--- src/rtl/coerencia_pkg.sv ---
// Shared MSI coherence encodings for the sender- and receiver-side controllers.
// Line states, bus message codes and CPU operation codes.
package coerencia_pkg;

    typedef enum logic [1:0] {
        INVALIDO      = 2'b00,
        MODIFICADO    = 2'b01,
        COMPARTILHADO = 2'b10
    } estado_linha_t;

    typedef enum logic [1:0] {
        INVALIDAR    = 2'b00,
        READ_MISS    = 2'b01,
        WRITE_MISS   = 2'b10,
        SEM_MENSAGEM = 2'b11
    } mensagem_t;

    typedef enum logic {
        OP_READ  = 1'b0,
        OP_WRITE = 1'b1
    } cpu_op_t;

    // A tag match on an invalid line is still a miss.
    function automatic logic eh_hit(input logic hit, input logic [1:0] estado);
        return hit && (estado != INVALIDO);
    endfunction

endpackage

--- src/rtl/maquina_emissor.sv ---
// Sender-side MSI controller: turns a CPU request into bus messages, optional
// victim writeback and a final line-state update, with timed message reissue.
module maquina_emissor
    import coerencia_pkg::*;
#(
    parameter int unsigned TIMEOUT = 15
) (
    input  logic       clock,
    input  logic       reset_n,
    input  logic       cpu_valid,
    input  logic       cpu_op,
    input  logic       hit,
    input  logic [1:0] estado_atual,
    input  logic       bus_grant,
    input  logic       mem_ready,
    input  logic       abort_mem,
    output logic       bus_req,
    output logic       msg_valid,
    output logic [1:0] mensagem,
    output logic       write_back,
    output logic [1:0] novo_estado,
    output logic       estado_we,
    output logic       cpu_ready,
    output logic       ocupado
);

    localparam logic [2:0] OCIOSO          = 3'd0;
    localparam logic [2:0] PEDE_BARRAMENTO = 3'd1;
    localparam logic [2:0] WRITEBACK       = 3'd2;
    localparam logic [2:0] ENVIA_MSG       = 3'd3;
    localparam logic [2:0] ESPERA_DADO     = 3'd4;
    localparam logic [2:0] CONCLUI         = 3'd5;

    localparam logic [3:0] ULTIMA_ESPERA = 4'(TIMEOUT - 1);

    logic [2:0]    estado, estado_prox;
    mensagem_t     msg_reg, msg_prox;
    estado_linha_t final_reg, final_prox;
    logic          sujo_reg, sujo_prox;
    logic          silencioso_reg, silencioso_prox;
    logic [3:0]    contador, contador_prox;
    logic          acerto, escrita;

    assign acerto  = eh_hit(hit, estado_atual);
    assign escrita = (cpu_op == OP_WRITE);

    always_comb begin
        estado_prox     = estado;
        msg_prox        = msg_reg;
        final_prox      = final_reg;
        sujo_prox       = sujo_reg;
        silencioso_prox = silencioso_reg;
        contador_prox   = contador;

        case (estado)
            OCIOSO: begin
                contador_prox = '0;
                if (cpu_valid) begin
                    sujo_prox       = !acerto && (estado_atual == MODIFICADO);
                    silencioso_prox = acerto && (!escrita || estado_atual == MODIFICADO);
                    if (silencioso_prox) begin
                        msg_prox    = SEM_MENSAGEM;
                        final_prox  = estado_linha_t'(estado_atual);
                        estado_prox = CONCLUI;
                    end else begin
                        if (acerto) begin
                            msg_prox   = INVALIDAR;
                            final_prox = MODIFICADO;
                        end else if (!escrita) begin
                            msg_prox   = READ_MISS;
                            final_prox = COMPARTILHADO;
                        end else begin
                            msg_prox   = WRITE_MISS;
                            final_prox = MODIFICADO;
                        end
                        estado_prox = PEDE_BARRAMENTO;
                    end
                end
            end
            PEDE_BARRAMENTO: begin
                if (bus_grant) begin
                    estado_prox = sujo_reg ? WRITEBACK : ENVIA_MSG;
                end
            end
            WRITEBACK: begin
                if (mem_ready) begin
                    estado_prox = ENVIA_MSG;
                end
            end
            ENVIA_MSG: begin
                contador_prox = '0;
                estado_prox   = (msg_reg == INVALIDAR) ? CONCLUI : ESPERA_DADO;
            end
            ESPERA_DADO: begin
                if (mem_ready || abort_mem) begin
                    contador_prox = '0;
                    estado_prox   = CONCLUI;
                end else if (contador == ULTIMA_ESPERA) begin
                    contador_prox = '0;
                    estado_prox   = ENVIA_MSG;
                end else begin
                    contador_prox = contador + 4'd1;
                end
            end
            CONCLUI: begin
                estado_prox = OCIOSO;
            end
            default: begin
                estado_prox = OCIOSO;
            end
        endcase
    end

    // Outputs are decoded from the next state so they appear registered in the
    // same cycle the FSM enters that state.
    always_ff @(posedge clock or negedge reset_n) begin
        if (!reset_n) begin
            estado         <= OCIOSO;
            msg_reg        <= SEM_MENSAGEM;
            final_reg      <= INVALIDO;
            sujo_reg       <= 1'b0;
            silencioso_reg <= 1'b0;
            contador       <= '0;
            bus_req        <= 1'b0;
            msg_valid      <= 1'b0;
            mensagem       <= SEM_MENSAGEM;
            write_back     <= 1'b0;
            novo_estado    <= INVALIDO;
            estado_we      <= 1'b0;
            cpu_ready      <= 1'b0;
            ocupado        <= 1'b0;
        end else begin
            estado         <= estado_prox;
            msg_reg        <= msg_prox;
            final_reg      <= final_prox;
            sujo_reg       <= sujo_prox;
            silencioso_reg <= silencioso_prox;
            contador       <= contador_prox;
            bus_req        <= (estado_prox != OCIOSO) && !silencioso_prox;
            msg_valid      <= (estado_prox == ENVIA_MSG);
            mensagem       <= (estado_prox == ENVIA_MSG) ? msg_prox : SEM_MENSAGEM;
            write_back     <= (estado_prox == WRITEBACK);
            novo_estado    <= (estado_prox == CONCLUI) ? final_prox : INVALIDO;
            estado_we      <= (estado_prox == CONCLUI);
            cpu_ready      <= (estado_prox == CONCLUI);
            ocupado        <= (estado_prox != OCIOSO);
        end
    end

endmodule

--- config.mk ---
export PLATFORM = asap7
export DESIGN_NAME = maquina_emissor
export DESIGN_NICKNAME = d
export VERILOG_FILES = /design/src/rtl/coerencia_pkg.sv /design/src/rtl/maquina_emissor.sv
export SDC_FILE = /design/constraint.sdc
export NUM_CORES = 1
export LEC_CHECK = 0
export BUFFER_PORTS_ARGS = -buffer_cell BUFx2_ASAP7_75t_R
export CORE_MARGIN = 1.2
export CORE_UTILIZATION = 51
export CORNER = BC
export DETAILED_ROUTE_END_ITERATION = 12
export HOLD_SLACK_MARGIN = 10.0
export PLACE_DENSITY = 0.75
export SYNTH_ARGS = -nofsm -noshare
export SYNTH_HDL_FRONTEND = slang
export SYNTH_SLANG_ARGS = --single-unit
--- constraint.sdc ---
# times in ps, capacitances in fF
create_clock -name clock -period 166 [get_ports clock]
set_clock_uncertainty 15 [all_clocks]
set_input_delay 8.3 -clock clock [delete_from_list [all_inputs] [get_ports clock]]
set_output_delay 8.3 -clock clock [all_outputs]
set_load 1 [all_outputs]
--- asap7_excerpts/config.mk ---
# Some lines of asap7/config.mk
# A value set with ?= is a default, which the design's own settings replace.
export DONT_USE_CELLS          = *x1p*_ASAP7* *xp*_ASAP7*
export DONT_USE_CELLS          += SDF* ICG*
export IO_PLACER_H             ?= M4
export IO_PLACER_V             ?= M5
export PLACE_DENSITY ?= 0.60
export MIN_ROUTING_LAYER       ?= M2
export MIN_CLK_ROUTING_LAYER   ?= M4
export MAX_ROUTING_LAYER       ?= M7
--- asap7_excerpts/tech.lef ---
# Some lines of asap7/lef/asap7_tech_1x_201209.lef
LAYER M1
  TYPE ROUTING ;
  DIRECTION VERTICAL ;
  PITCH 0.036 ;
  WIDTH 0.018 ;
END M1
LAYER M2
  TYPE ROUTING ;
  DIRECTION HORIZONTAL ;
  WIDTH 0.018 ;
  PITCH 0.045 0.036 ;
END M2
LAYER M3
  TYPE ROUTING ;
  DIRECTION VERTICAL ;
  PITCH 0.036 ;
  WIDTH 0.018 ;
END M3
LAYER M4
  TYPE ROUTING ;
  DIRECTION HORIZONTAL ;
  PITCH 0.048 ;
  WIDTH 0.024 ;
END M4
LAYER M5
  TYPE ROUTING ;
  DIRECTION VERTICAL ;
  PITCH 0.048 ;
  WIDTH 0.024 ;
END M5
LAYER M6
  TYPE ROUTING ;
  DIRECTION HORIZONTAL ;
  PITCH 0.064 ;
  WIDTH 0.032 ;
END M6
LAYER M7
  TYPE ROUTING ;
  DIRECTION VERTICAL ;
  PITCH 0.064 ;
  WIDTH 0.032 ;
  TYPE ROUTING ;
  DIRECTION VERTICAL ;
END M7
# Some lines of asap7/lef/asap7sc7p5t_28_R_1x_220121a.lef
SITE asap7sc7p5t
  CLASS CORE ;
  SIZE 0.054 BY 0.270 ;
END asap7sc7p5t
--- asap7_excerpts/setRC.tcl ---
# Some lines of asap7/setRC.tcl
# Resistance in kohm and capacitance in fF, per um of wire. Final timing uses extracted values instead.
set_layer_rc -layer M2 -resistance 4.62311E-02 -capacitance 1.84542E-01
set_layer_rc -layer M3 -resistance 3.63251E-02 -capacitance 1.53955E-01
set_layer_rc -layer M4 -resistance 2.03083E-02 -capacitance 1.89434E-01
set_layer_rc -layer M5 -resistance 1.93005E-02 -capacitance 1.71593E-01
set_layer_rc -layer M6 -resistance 1.18619E-02 -capacitance 1.76146E-01
set_layer_rc -layer M7 -resistance 1.25311E-02 -capacitance 1.47030E-01
set_wire_rc -signal -resistance 3.23151E-02 -capacitance 1.73323E-01
set_wire_rc -clock -resistance 5.13971E-02 -capacitance 1.44549E-01
--- asap7_excerpts/cells.lib ---
/* Parts of the Liberty data used for synthesis and timing (excerpt, values as in the source). It
   holds, for a selection of cell families, the type with the most total area after synthesis of run
   1. It also covers part of the worst setup path after layout of run 1. Delay tables are given for
   some arcs of that path, cut to the rows and columns near its slews and loads. Of an arc's
   conditions, only those that set its delay on the path are kept. Further tables are examples, with
   their first few index points only. Units and nominal conditions, the same in each file, are given
   once. Other cells, attributes and tables are omitted. */
/* asap7/lib/NLDM/asap7sc7p5t_AO_RVT_FF_nldm_211120.lib.gz */
library (asap7sc7p5t_AO_RVT_FF_nldm_211120) {
  delay_model : table_lookup;
  capacitive_load_unit (1,ff);
  leakage_power_unit : "1pW";
  time_unit : "1ps";
  voltage_unit : "1V";
  nom_temperature : 0;
  nom_voltage : 0.77;
  operating_conditions (PVT_0P77V_0C) {
    process : 1;
    temperature : 0;
    voltage : 0.77;
  }
  lu_table_template (delay_template_7x7_x1) {
    variable_1 : input_net_transition;
    variable_2 : total_output_net_capacitance;
  }
  cell (AOI21x1_ASAP7_75t_R) {
    area : 0.11664;
    leakage_power () {
      value : 80.7926;
    }
    pin (Y) {
      direction : output;
      function : "(!A1 * !B) + (!A2 * !B)";
      max_capacitance : 23.04;
      timing () {
        related_pin : "B";
        timing_sense : negative_unate;
        timing_type : combinational;
        when : "(A1 * !A2)";
        cell_rise (delay_template_7x7_x1) {
          index_1 ("5, 10, 20");
          index_2 ("1.44, 2.88");
          values ( \
            "9.47029, 13.229", \
            "10.9626, 14.6989", \
            "13.8547, 17.8818" \
          );
        }
      }
    }
    pin (A1) {
      direction : input;
      capacitance : 1.23979;
    }
    pin (A2) {
      direction : input;
      capacitance : 1.08977;
    }
    pin (B) {
      direction : input;
      capacitance : 1.24162;
    }
  }
}
/* asap7/lib/NLDM/asap7sc7p5t_INVBUF_RVT_FF_nldm_220122.lib.gz */
library (asap7sc7p5t_INVBUF_RVT_FF_nldm_211120) {
  lu_table_template (delay_template_7x7_x1) {
    variable_1 : input_net_transition;
    variable_2 : total_output_net_capacitance;
  }
  cell (BUFx6f_ASAP7_75t_R) {
    area : 0.1458;
    pin (Y) {
      direction : output;
      function : "A";
      max_capacitance : 184.32;
      timing () {
        related_pin : "A";
        timing_sense : positive_unate;
        timing_type : combinational;
        cell_fall (delay_template_7x7_x1) {
          index_1 ("5, 10, 20");
          index_2 ("5.76, 11.52");
          values ( \
            "13.293, 16.0337", \
            "14.9841, 17.745", \
            "18.0847, 20.795" \
          );
        }
      }
    }
    pin (A) {
      direction : input;
      capacitance : 1.33316;
    }
  }
  cell (INVx1_ASAP7_75t_R) {
    area : 0.04374;
    leakage_power () {
      value : 32.6162;
    }
    pin (Y) {
      direction : output;
      function : "!A";
      max_capacitance : 46.08;
    }
    pin (A) {
      direction : input;
      capacitance : 0.683716;
    }
  }
}
/* asap7/lib/NLDM/asap7sc7p5t_OA_RVT_FF_nldm_211120.lib.gz */
library (asap7sc7p5t_OA_RVT_FF_nldm_211120) {
  lu_table_template (delay_template_7x7_x1) {
    variable_1 : input_net_transition;
    variable_2 : total_output_net_capacitance;
  }
  cell (OA211x2_ASAP7_75t_R) {
    area : 0.11664;
    pin (Y) {
      direction : output;
      function : "(A1 * B * C) + (A2 * B * C)";
      max_capacitance : 92.16;
      timing () {
        related_pin : "B";
        timing_sense : positive_unate;
        timing_type : combinational;
        when : "(A1 * A2 * C)";
        cell_fall (delay_template_7x7_x1) {
          index_1 ("10, 20, 40");
          index_2 ("1.44, 2.88, 5.76");
          values ( \
            "27.1545, 30.0301, 34.6137", \
            "30.2822, 33.1619, 37.7473", \
            "37.2423, 40.0897, 44.6696" \
          );
        }
      }
    }
    pin (A1) {
      direction : input;
      capacitance : 0.541166;
    }
    pin (A2) {
      direction : input;
      capacitance : 0.570419;
    }
    pin (B) {
      direction : input;
      capacitance : 0.437017;
    }
    pin (C) {
      direction : input;
      capacitance : 0.447261;
    }
  }
}
/* asap7/lib/NLDM/asap7sc7p5t_SIMPLE_RVT_FF_nldm_211120.lib.gz */
library (asap7sc7p5t_SIMPLE_RVT_FF_nldm_250407) {
  lu_table_template (delay_template_7x7) {
    variable_1 : input_net_transition;
    variable_2 : total_output_net_capacitance;
  }
  cell (AND2x2_ASAP7_75t_R) {
    area : 0.08748;
    cell_leakage_power : 91.3895;
    leakage_power () {
      value : 91.3895;
    }
    pin (Y) {
      direction : output;
      function : "(A * B)";
      max_capacitance : 92.16;
    }
    pin (A) {
      direction : input;
      capacitance : 0.565527;
    }
    pin (B) {
      direction : input;
      capacitance : 0.577011;
    }
  }
  cell (AND2x4_ASAP7_75t_R) {
    area : 0.1458;
    pin (Y) {
      direction : output;
      function : "(A * B)";
      max_capacitance : 184.32;
      timing () {
        related_pin : "A";
        timing_sense : positive_unate;
        timing_type : combinational;
        cell_fall (delay_template_7x7) {
          index_1 ("10, 20");
          index_2 ("2.88, 5.76");
          values ( \
            "15.9704, 18.202", \
            "19.2737, 21.5035" \
          );
        }
      }
    }
    pin (A) {
      direction : input;
      capacitance : 1.12829;
    }
    pin (B) {
      direction : input;
      capacitance : 1.0873;
    }
  }
  cell (AND3x4_ASAP7_75t_R) {
    area : 0.20412;
    pin (Y) {
      direction : output;
      function : "(A * B * C)";
      max_capacitance : 184.32;
      timing () {
        related_pin : "B";
        timing_sense : positive_unate;
        timing_type : combinational;
        cell_fall (delay_template_7x7) {
          index_1 ("10, 20");
          index_2 ("2.88, 5.76, 11.52");
          values ( \
            "20.3206, 22.814, 26.9339", \
            "23.7118, 26.1985, 30.3186" \
          );
        }
      }
    }
    pin (A) {
      direction : input;
      capacitance : 1.08526;
    }
    pin (B) {
      direction : input;
      capacitance : 1.04071;
    }
    pin (C) {
      direction : input;
      capacitance : 1.07619;
    }
  }
  cell (NAND2x1_ASAP7_75t_R) {
    area : 0.08748;
    cell_leakage_power : 73.0228;
    leakage_power () {
      value : 73.0228;
    }
    pin (Y) {
      direction : output;
      function : "(!A) + (!B)";
      max_capacitance : 46.08;
    }
    pin (A) {
      direction : input;
      capacitance : 1.07898;
    }
    pin (B) {
      direction : input;
      capacitance : 1.08055;
    }
  }
  cell (OR3x2_ASAP7_75t_R) {
    area : 0.10206;
    pin (Y) {
      direction : output;
      function : "(A) + (B) + (C)";
      max_capacitance : 92.16;
      timing () {
        related_pin : "C";
        timing_sense : positive_unate;
        timing_type : combinational;
        cell_rise (delay_template_7x7) {
          index_1 ("10, 20, 40");
          index_2 ("1.44, 2.88, 5.76");
          values ( \
            "14.0568, 16.3105, 20.375", \
            "16.7961, 19.055, 23.1142", \
            "20.5138, 22.815, 26.9135" \
          );
        }
      }
    }
    pin (A) {
      direction : input;
      capacitance : 0.654571;
    }
    pin (B) {
      direction : input;
      capacitance : 0.613134;
    }
    pin (C) {
      direction : input;
      capacitance : 0.643408;
    }
  }
}
/* asap7/lib/NLDM/asap7sc7p5t_SEQ_RVT_FF_nldm_220123.lib */
library (asap7sc7p5t_SEQ_RVT_FF_nldm_220123) {
  lu_table_template (delay_template_7x7) {
    variable_1 : input_net_transition;
    variable_2 : total_output_net_capacitance;
  }
  power_lut_template (passive_power_template_7x1) {
    variable_1 : input_transition_time;
  }
  cell (DFFASRHQNx1_ASAP7_75t_R) {
    area : 0.37908;
    leakage_power () {
      value : 190.671;
    }
    pin (QN) {
      direction : output;
      function : "IQN";
      max_capacitance : 46.08;
      timing () {
        related_pin : "CLK";
        timing_sense : non_unate;
        timing_type : rising_edge;
        cell_fall (delay_template_7x7) {
          index_1 ("20, 40, 80");
          index_2 ("0.72, 1.44, 2.88");
          values ( \
            "40.8568, 44.7739, 51.0991", \
            "45.0069, 48.9207, 55.2367", \
            "50.5199, 54.4289, 60.7485" \
          );
        }
      }
    }
    pin (CLK) {
      direction : input;
      capacitance : 0.503152;
      internal_power () {
        when : "(!D * !RESETN * !SETN * !QN)";
        rise_power (passive_power_template_7x1) {
          index_1 ("5, 10");
          values ( \
            "0.3345, 0.32966" \
          );
        }
      }
    }
    pin (D) {
      direction : input;
      capacitance : 0.623429;
    }
    pin (RESETN) {
      direction : input;
      capacitance : 0.802909;
    }
    pin (SETN) {
      direction : input;
      capacitance : 1.16446;
    }
    ff (IQN,IQNN) {
      clear : "!SETN";
      clocked_on : "CLK";
      next_state : "!D";
      preset : "!RESETN";
    }
  }
}
== The excerpt's cells in the synthesized netlist of run 1 ==
Instances and area
  DFFASRHQNx1: count 22, total area 8.340 um^2
  INVx1: count 21, total area 0.919 um^2
  AOI21x1: count 7, total area 0.816 um^2
  AND2x2: count 8, total area 0.700 um^2
  NAND2x1: count 7, total area 0.612 um^2
  BUFx6f: count 4, total area 0.583 um^2
  OA211x2: count 2, total area 0.233 um^2
  AND2x4: count 1, total area 0.146 um^2
  OR3x2: count 1, total area 0.102 um^2
  types not in the excerpt (22): count 44, total area 4.884 um^2
  all cells: count 117, total area 17.336 um^2

== Slew, load and delay along the final worst setup path of run 1 ==
With extracted wires. A load is pins plus wire; the timer also models wire resistance, so a delay can differ from the table's value at that load.
Launch
  path kind: reg-to-reg
  clock arrival at the launching flip-flop: 35.7 ps
Arc by arc
  DFFASRHQNx1: pins CLK -> QN, transitions rise -> fall, input wire delay 0.0 ps, slew at the input 29.1 ps, fanout 1, output load 1.41 fF, cell delay 46.5 ps, arrival at the output 82.2 ps
  BUFx6f: pins A -> Y, transitions fall -> fall, input wire delay 0.1 ps, slew at the input 18.9 ps, fanout 7, output load 7.22 fF, cell delay 18.3 ps, arrival at the output 100.6 ps
  AND3x4: pins B -> Y, transitions fall -> fall, input wire delay 0.3 ps, slew at the input 10.1 ps, fanout 3, output load 3.84 fF, cell delay 21.0 ps, arrival at the output 121.9 ps
  AND2x4: pins A -> Y, transitions fall -> fall, input wire delay 0.5 ps, slew at the input 10.5 ps, fanout 7, output load 4.93 fF, cell delay 17.6 ps, arrival at the output 140.0 ps
  OA211x2: pins B -> Y, transitions fall -> fall, input wire delay 0.3 ps, slew at the input 10.1 ps, fanout 1, output load 1.30 fF, cell delay 26.9 ps, arrival at the output 167.2 ps
  AOI21x1: pins B -> Y, transitions fall -> rise, input wire delay 0.1 ps, slew at the input 10.7 ps, fanout 2, output load 1.51 fF, cell delay 11.3 ps, arrival at the output 178.6 ps
  OR3x2: pins C -> Y, transitions rise -> rise, input wire delay 0.2 ps, slew at the input 14.7 ps, fanout 1, output load 0.71 fF, cell delay 14.2 ps, arrival at the output 192.9 ps
End of the path
  data arrival time: 193.0 ps
  required time: 175.1 ps
  path slack: -17.9 ps

==> impl_results.rst, run 1 <==
.. list-table::
   :header-rows: 1

   * - Metric
     - Value
   * - Routed Wire Length
     - 312 microns
   * - Power density over the cells
     - 44,600 nW/um^2
   * - Relative area change from synthesis to final layout
     - 44.91%
   * - TritonCTS Sinks
     - 22
   * - H-Tree Level Count
     - 1
   * - Clock latency at the later pin of the worst-skew pair
     - 36 ps
   * - Number of clock buffers inserted by TritonCTS
     - 3
   * - Flop and latch count out of synthesis
     - 22
   * - Total core area
     - 32.76 sq um
   * - Clock Tree Root
     - BUFx2
   * - Post-Synthesis Cell Area
     - 17.34 sq um
   * - Post-route minimum period
     - 183.9 ps
   * - Max cap viols
     - 0
   * - # IOs
     - 20
   * - CTS tree
     - built
   * - Number of pins with negative max-slew slack in the final report
     - 0
   * - Width of the die
     - 8.230 microns
   * - Total routing resource utilization after global routing
     - 6.104%
   * - Slowest stage cell, crit path
     - DFFASRHQNx1
   * - Clock buffer depth
     - 2
   * - Number of endpoints failing setup at the final stage
     - 18
   * - Number of DRC markers in iteration 0
     - 20
   * - Sequential fraction of the synthesis area
     - between 40% and 50%
   * - Clock transition at path regs
     - 29 ps
   * - Number of global-route vias before repair
     - 1,287
   * - Detail-routed net length per standard cell
     - around 1.2 microns
   * - Layout net count
     - 219
   * - Post-synthesis cell type count
     - 31
   * - Maximum number of pins on one net before global-route repair
     - 23
   * - Max-slew headroom at the worst pin
     - 76.59%
   * - Number of warning messages in the yosys log
     - 1
   * - Worst Setup End Kind
     - flip-flop
   * - Worst-case vdd ir drop
     - 27.02 mV
   * - Final cycle utilization of the critical path
     - 110.8%
   * - Setup slack of the critical path after layout
     - -17.90 ps
   * - Routability Congestion
     - ~0.48
   * - Run status
     - complete, but fails checks
   * - Area enclosed by the die boundary
     - 67.73 sq um
   * - Via density per instance
     - 5.284
   * - Classification of the worst setup path
     - flip-flop to flip-flop
   * - Proportion of layout cells with a drive suffix above 1
     - 50.96%
   * - Transition time at the pin with the least slew margin
     - ~75 ps
   * - Detailed-placement wirelength estimate
     - 224.7 microns
   * - Largest registers ranked by flip-flop count
     - contador x4, estado x3
   * - Avg Inst Size Synth
     - between 0.1 and 0.15 sq um
   * - Most common flop cell mapped by yosys
     - DFFASRHQNx1
   * - Maximum frequency from static timing analysis
     - around 5400 MHz
   * - Vias post-DR
     - 1,321
   * - Required arrival time at the worst endpoint
     - 175 ps
   * - Leak Pwr
     - 13.35 nW
   * - Total negative slack for setup checks
     - -175.8 ps
   * - Proportion of register bits with asynchronous set or reset after synthesis
     - 100.0%
   * - Cell Rows
     - 21
   * - Starting density of the core
     - ~53%
   * - Number of antenna-violating nets in the routed design
     - 0
   * - Register name with the most flops
     - contador
   * - Failing checks
     - negative setup slack
   * - Element type at the critical path start
     - flip-flop
   * - Final hold violation count
     - 0
   * - Critical Path Max Stage Delay
     - 46 ps
   * - Unrepaired setup endpoints after global routing
     - true
   * - Synthesized instance count
     - 117
   * - Number of search-and-repair iterations in the first detailed-routing pass
     - 3
   * - Die H
     - 8.230 microns
   * - Critical-path maximum fanout
     - 7
   * - Sequence of cells on the critical path
     - BUFx6f, AND3x4, AND2x4, OA211x2, AOI21x1, OR3x2
   * - Wire length of the first global-routing pass
     - 552 microns
   * - Antenna diode count
     - 0
   * - Worst endpoint data arrival time
     - 193 ps
   * - Hold Path Class
     - input port to flip-flop
   * - Flip-flop count of the largest register, all copies and words added
     - 4
   * - Number of DRC violations after detailed routing
     - 0
   * - Input/output buffers
     - 19
   * - End-of-flow core utilization
     - between 70% and 80%
   * - Residual overflow from global routing
     - 0
[layout make-up]
class	instances	area, sq um
Tie cell	22	0.9623
Inverter	21	0.9477
Multi-Input combinational cell	67	7.538
Sequential cell	22	8.340
Clock inverter	1	0.07290
Fill cell	165	7.640
Clock buffer	3	0.2187
Timing Repair Buffer	72	5.817
Tap cell	42	1.225
[logic make-up (layout without fill, tap and decap cells)]
family / after synthesis / count (layout) / share of synthesized area (%)
flops: 22 / 22 / 48.11
xor+xnor: 2 / 2 / 1.850
simple gates: 38 / 38 / 21.03
buf+inv: 27 / 97 / 9.756
compound gates: 27 / 27 / 19.01
other cells: 1 / 22 / 0.2523
[per-stage QoR]
stage / hold WS [ps] / cells / setup WS [ps] / instance area [sq um] / power [mW]
finish: 15.97 / 250 / -17.90 / 25.12 / 1.120
CTS: 13.49 / 249 / -16.91 / 24.98 / 1.117
global placement: 5.436 / 216 / -12.94 / 22.45 / 0.9762
detailed placement: 6.085 / 216 / -14.10 / 22.45 / 0.9844
floorplan: -32.49 / 138 / -13.13 / 18.43 / 0.7991
global route: 16.80 / 250 / -20.86 / 25.12 / 1.164
[where the power goes]
group          switching (mW)  total (mW)  internal (mW)  leakage [nW]
Clock                  0.0649      0.0932         0.0283         0.179
Sequential             0.0314       0.318          0.287          2.45
Combinational           0.326       0.709          0.383          10.7
Total                   0.423        1.12          0.698          13.4
[what timing repair did]
item | 4_1_cts | 5_1_grt
endpoints found under the hold margin | 43 | 0
resized for setup | 2 | 1
hold buffers | 26 | 0
setup buffers | 3 | 1
setup endpoints to repair | 18 | 19
pin swaps | 10 | 5
[synth_stat cells, drive strengths merged, types with 4 or more instances]
cell | number | share of area [%]
DFFASRHQN | 22 | 48
INV | 21 | 5.3
AND2 | 9 | 4.9
AND3 | 7 | 3.6
AOI21 | 7 | 4.7
NAND2 | 7 | 3.5
AO21 | 6 | 3.1
BUF | 6 | 4.5
OR3 | 5 | 2.6
NOR2 | 4 | 2.4
[worst max-delay path: cells and delay by family, from the launching register on]
kind / cells / cell delay (ps)
AO/OA/AOI/OAI: 2 / 38
buffers and inverters: 1 / 18
flip-flops: 1 / 46
AND/OR/NAND/NOR: 3 / 53
[layout by cell type (no fill, tap or decap), drive strengths merged, types with 2 or more instances in the layout]
| cell type | instances |
|---|---|
| AND2 | 9 |
| AND3 | 7 |
| AND4 | 2 |
| AO21 | 6 |
| AOI21 | 7 |
| BUF | 75 |
| DFFASRHQN | 22 |
| INV | 22 |
| NAND2 | 7 |
| NOR2 | 4 |
| OA21 | 3 |
| OA211 | 2 |
| OAI21 | 3 |
| OR3 | 5 |
| OR4 | 3 |
| TIEHI | 22 |
| XNOR2 | 2 |
[final timing paths]
| path | end | cells past startpoint | from | slack, ps |
|---|---|---|---|---|
| worst min register to register | final_reg[0]$_DFF_PN0_ | 2 | final_reg[0]$_DFF_PN0_ | 32 |
| min in group asynchronous | cpu_ready$_DFF_PN0_ | 6 | reset_n | 21 |
| worst max-delay path | mensagem[0]$_DFF_PN1_ | 6 | estado[1]$_DFF_PN0_ | -18 |
| worst min-delay path | sujo_reg$_DFFE_PN0P_ | 7 | estado_atual[0] | 16 |
| worst max register to register | mensagem[0]$_DFF_PN1_ | 6 | estado[1]$_DFF_PN0_ | -18 |
| max in group asynchronous | msg_reg[1]$_DFF_PN1_ | 6 | reset_n | 76 |
[layer usage]
metal  vias up  routed length (microns)  global-route usage [%]
M7           -                        0                       0
M6           0                        0                       0
M5           0                        7                   1.328
M4          10                       25                   1.828
M3          62                      166                   13.50
M2         708                      113                   12.88
M1         541                        -                       -
(Power assumes the default switching activity.)
==> inputs of run 2 (changes only) <==
--- a/config.mk
+++ b/config.mk
@@ -6,12 +6,13 @@
 export NUM_CORES = 1
 export LEC_CHECK = 0
 export BUFFER_PORTS_ARGS = -buffer_cell BUFx2_ASAP7_75t_R
+export CORE_ASPECT_RATIO = 1.25
 export CORE_MARGIN = 1.2
-export CORE_UTILIZATION = 51
+export CORE_UTILIZATION = 40
 export CORNER = BC
 export DETAILED_ROUTE_END_ITERATION = 12
 export HOLD_SLACK_MARGIN = 10.0
-export PLACE_DENSITY = 0.75
+export PLACE_DENSITY = 0.61
 export SYNTH_ARGS = -nofsm -noshare
 export SYNTH_HDL_FRONTEND = slang
 export SYNTH_SLANG_ARGS = --single-unit
==> impl_results.rst, run 2 (same netlist as run 1, synthesis figures left out) <==
.. list-table::
   :header-rows: 1

   * - Metric
     - Value
   * - Relative area change from synthesis to final layout
     - 46.00%
   * - Routed M2 length
     - 114 microns (+0.88%)
   * - Detailed-placement wirelength estimate
     - 234.7 microns (+4.5%)
   * - End-of-flow core utilization
     - 61.82% (-15 points)
   * - Number of clock buffers inserted by TritonCTS
     - 3 (unchanged)
   * - H-Tree Level Count
     - 1 (unchanged)
   * - Routability Congestion
     - 0.4504 (-5.9%)
   * - Worst-case vdd ir drop
     - 16.58 mV (-39%)
   * - Total routing resource utilization after global routing
     - 5.307% (-0.80 points)
   * - Vias post-DR
     - 1,310 (-0.83%)
   * - Worst endpoint data arrival time
     - 193 ps (about the same)
   * - Total core area
     - 40.94 sq um (+25%)
   * - CP delay by family, top
     - simple AND/OR/NAND/NOR gates
   * - Element type at the critical path start
     - flip-flop
   * - Slowest stage cell, crit path
     - DFFASRHQNx1
   * - Maximum frequency from static timing analysis
     - 5435 MHz (about the same)
   * - TritonCTS Sinks
     - 22 (unchanged)
   * - Layout net count
     - 218 (-0.46%)
   * - Area taken by multi-input logic gates
     - 7.480 sq um (-0.77%)
   * - Clock latency at the later pin of the worst-skew pair
     - 36 ps (about the same)
   * - # IOs
     - 20 (unchanged)
   * - Power density over the cells
     - 44,240 nW/um^2 (-0.81%)
   * - Routed length on M4
     - 18 microns (-28%)
   * - Starting density of the core
     - 42.34% (-11 points)
   * - CTS tree
     - built
   * - Sequence of cells on the critical path
     - BUFx6f, AND3x4, AOI21x1, AND4x2, AO21x1, OR3x2
   * - Flip-flop count of the largest register, all copies and words added
     - 4 (unchanged)
   * - Die H
     - 9.760 microns (+19%)
   * - Run status
     - complete, but fails checks
   * - Largest registers ranked by flip-flop count
     - contador x4, estado x3
   * - Critical-path maximum fanout
     - 7 (unchanged)
   * - Hold Path Class
     - input port to flip-flop
   * - Final design area excluding fillers
     - 25.31 sq um (+0.75%)
   * - Critical Path Max Stage Delay
     - 46 ps (about the same)
   * - Clock Tree Root
     - BUFx2
   * - Highest-count cells in the layout ignoring fill and taps
     - BUFx2 (48), DFFASRHQNx1 (22), TIEHIx1 (22), BUFx3 (22), INVx1 (20)
   * - Via density per instance
     - 5.058 (-4.3%)
   * - Number of antenna-violating nets in the routed design
     - 0 (unchanged)
   * - Post-route minimum period
     - 184.0 ps (+0.1080 ps)
   * - Register Area
     - 8.340 sq um (unchanged)
   * - Worst-case setup slack after placement
     - -16.22 ps (-2.124 ps)
   * - Transition time at the pin with the least slew margin
     - 75.62 ps (+0.7236 ps)
   * - Routed Wire Length
     - 317 microns (+1.6%)
   * - Area enclosed by the die boundary
     - 80.89 sq um (+19%)
   * - Number of search-and-repair iterations in the first detailed-routing pass
     - 3 (unchanged)
   * - Clock buffer depth
     - 2 (unchanged)
   * - Most common library cell in the layout ignoring fill and taps
     - BUFx2
   * - Beginning of the worst hold path
     - bus_grant
   * - Number of pins with negative max-slew slack in the final report
     - 0 (unchanged)
   * - Antenna diode count
     - 0 (unchanged)
   * - Number of DRC markers in iteration 0
     - 19 (-5.0%)
   * - Residual overflow from global routing
     - 0 (unchanged)
   * - Number of endpoints failing setup at the final stage
     - 17 (-1)
   * - Clock transition at path regs
     - 28 ps (about the same)
   * - Wire length of the first global-routing pass
     - 549 microns (-0.54%)
   * - Max cap viols
     - 0 (unchanged)
   * - Routed M3 length
     - 172 microns (+3.6%)
   * - Setup slack of the critical path after layout
     - -18.01 ps (-0.1080 ps)
   * - Final hold violation count
     - 0 (unchanged)
   * - Post-DP Area
     - 22.57 sq um (+0.52%)
   * - Required arrival time at the worst endpoint
     - 175 ps (about the same)
   * - Total negative slack for setup checks
     - -202.4 ps (-26.54 ps)
   * - Input/output buffers
     - 19 (unchanged)
   * - Timing startpoint of the critical path
     - estado[0]$_DFF_PN0_
   * - Cell Rows
     - 26 (+24%)
   * - Max-slew headroom at the worst pin
     - 76.37% (-0.23 points)
   * - Total power draw
     - 1.120 mW (about the same)
   * - Maximum number of pins on one net before global-route repair
     - 23 (unchanged)
   * - Number of global-route vias before repair
     - 1,303 (+1.2%)
   * - Final cycle utilization of the critical path
     - 110.8% (about the same)
   * - Worst reg2reg startpoint
     - estado[0]$_DFF_PN0_
   * - Failing checks
     - negative setup slack
   * - Classification of the worst setup path
     - flip-flop to flip-flop
   * - Worst Setup End Kind
     - flip-flop
   * - Number of fill cells
     - 233 (+41%)
   * - Leak Pwr
     - 13.16 nW (-1.5%)
   * - Width of the die
     - 8.288 microns (+0.70%)
   * - Proportion of layout cells with a drive suffix above 1
     - 49.76% (-1.2 points)
   * - Register name with the most flops
     - contador
   * - Number of buffers and inverters on the critical path
     - 1 (unchanged)
   * - Number of DRC violations after detailed routing
     - 0 (unchanged)
   * - Detail-routed net length per standard cell
     - 1.224 microns (-1.9%)
   * - Unrepaired setup endpoints after global routing
     - true
## run 2: cell count changes in the layout (fill, tap and decap cells not counted)
cell | previous run | this run
INVx2 | 2 | 1
NOR2x2 | 2 | 1
BUFx3 | 24 | 22
BUFx6f | 3 | 4
INVx1 | 19 | 20
NOR2x1 | 2 | 3
## run 2: final timing paths
check	end	slack, ps	depth (start not counted)
max	mensagem[0]$_DFF_PN1_	-18	6
min	estado[1]$_DFF_PN0_	11	6
max reg2reg	mensagem[0]$_DFF_PN1_	-18	6
min reg2reg	final_reg[0]$_DFF_PN0_	32	2
max in group asynchronous	msg_reg[0]$_DFF_PN1_	75	6
min in group asynchronous	contador[0]$_DFFE_PN0P_	20	6
## run 2: per-layer routing
metal  up-vias  share of wire, %  global-route usage [%]
M1         540                 -                       -
M2         712                36                   10.50
M3          45                54                   11.37
M4          13               5.7                   1.550
M5           0               3.5                   2.245
M6           0                 0                       0
M7           -                 0                       0
## run 2: what timing repair did
| action | CTS | global route |
|---|---|---|
| endpoints found under the setup margin | 17 | 17 |
| endpoints found under the hold margin | 41 | 0 |
| pin swaps | 7 | 2 |
| hold buffers | 26 | 0 |
| resized for setup | 1 | 0 |
| setup buffers | 4 | 1 |
## run 2: per-stage QoR
| step | instances | hold WS [ps] |
|---|---|---|
| after floorplan | 138 | -32.49 |
| after global placement | 224 | 5.545 |
| after detailed placement | 224 | 5.547 |
| after CTS | 258 | 10.61 |
| after global routing | 259 | 11.54 |
| final | 259 | 11.39 |
## run 2: area by class of cell
type                       count  area share, %
clock buffer                   3         0.8641
clock inverter                 1         0.2880
inverter                      21          3.687
multi-input combinational     67          29.55
sequential                    22          32.95
tap                           52          5.991
tie                           22          3.802
timing repair buffer          71          22.87
## run 2: power breakdown
part / switching, mW / internal, mW
sequential: 0.0323 / 0.287
clock: 0.0645 / 0.0282
combinational: 0.322 / 0.386
## run 2: worst register-to-register path, delay by kind of cell (launching register included)
kind                   cells  stage delay (ps)
buffers and inverters      1               18
and+or+nand+nor            3               66
DFF                        1               46
AOI/OAI and AO/OA          2               27
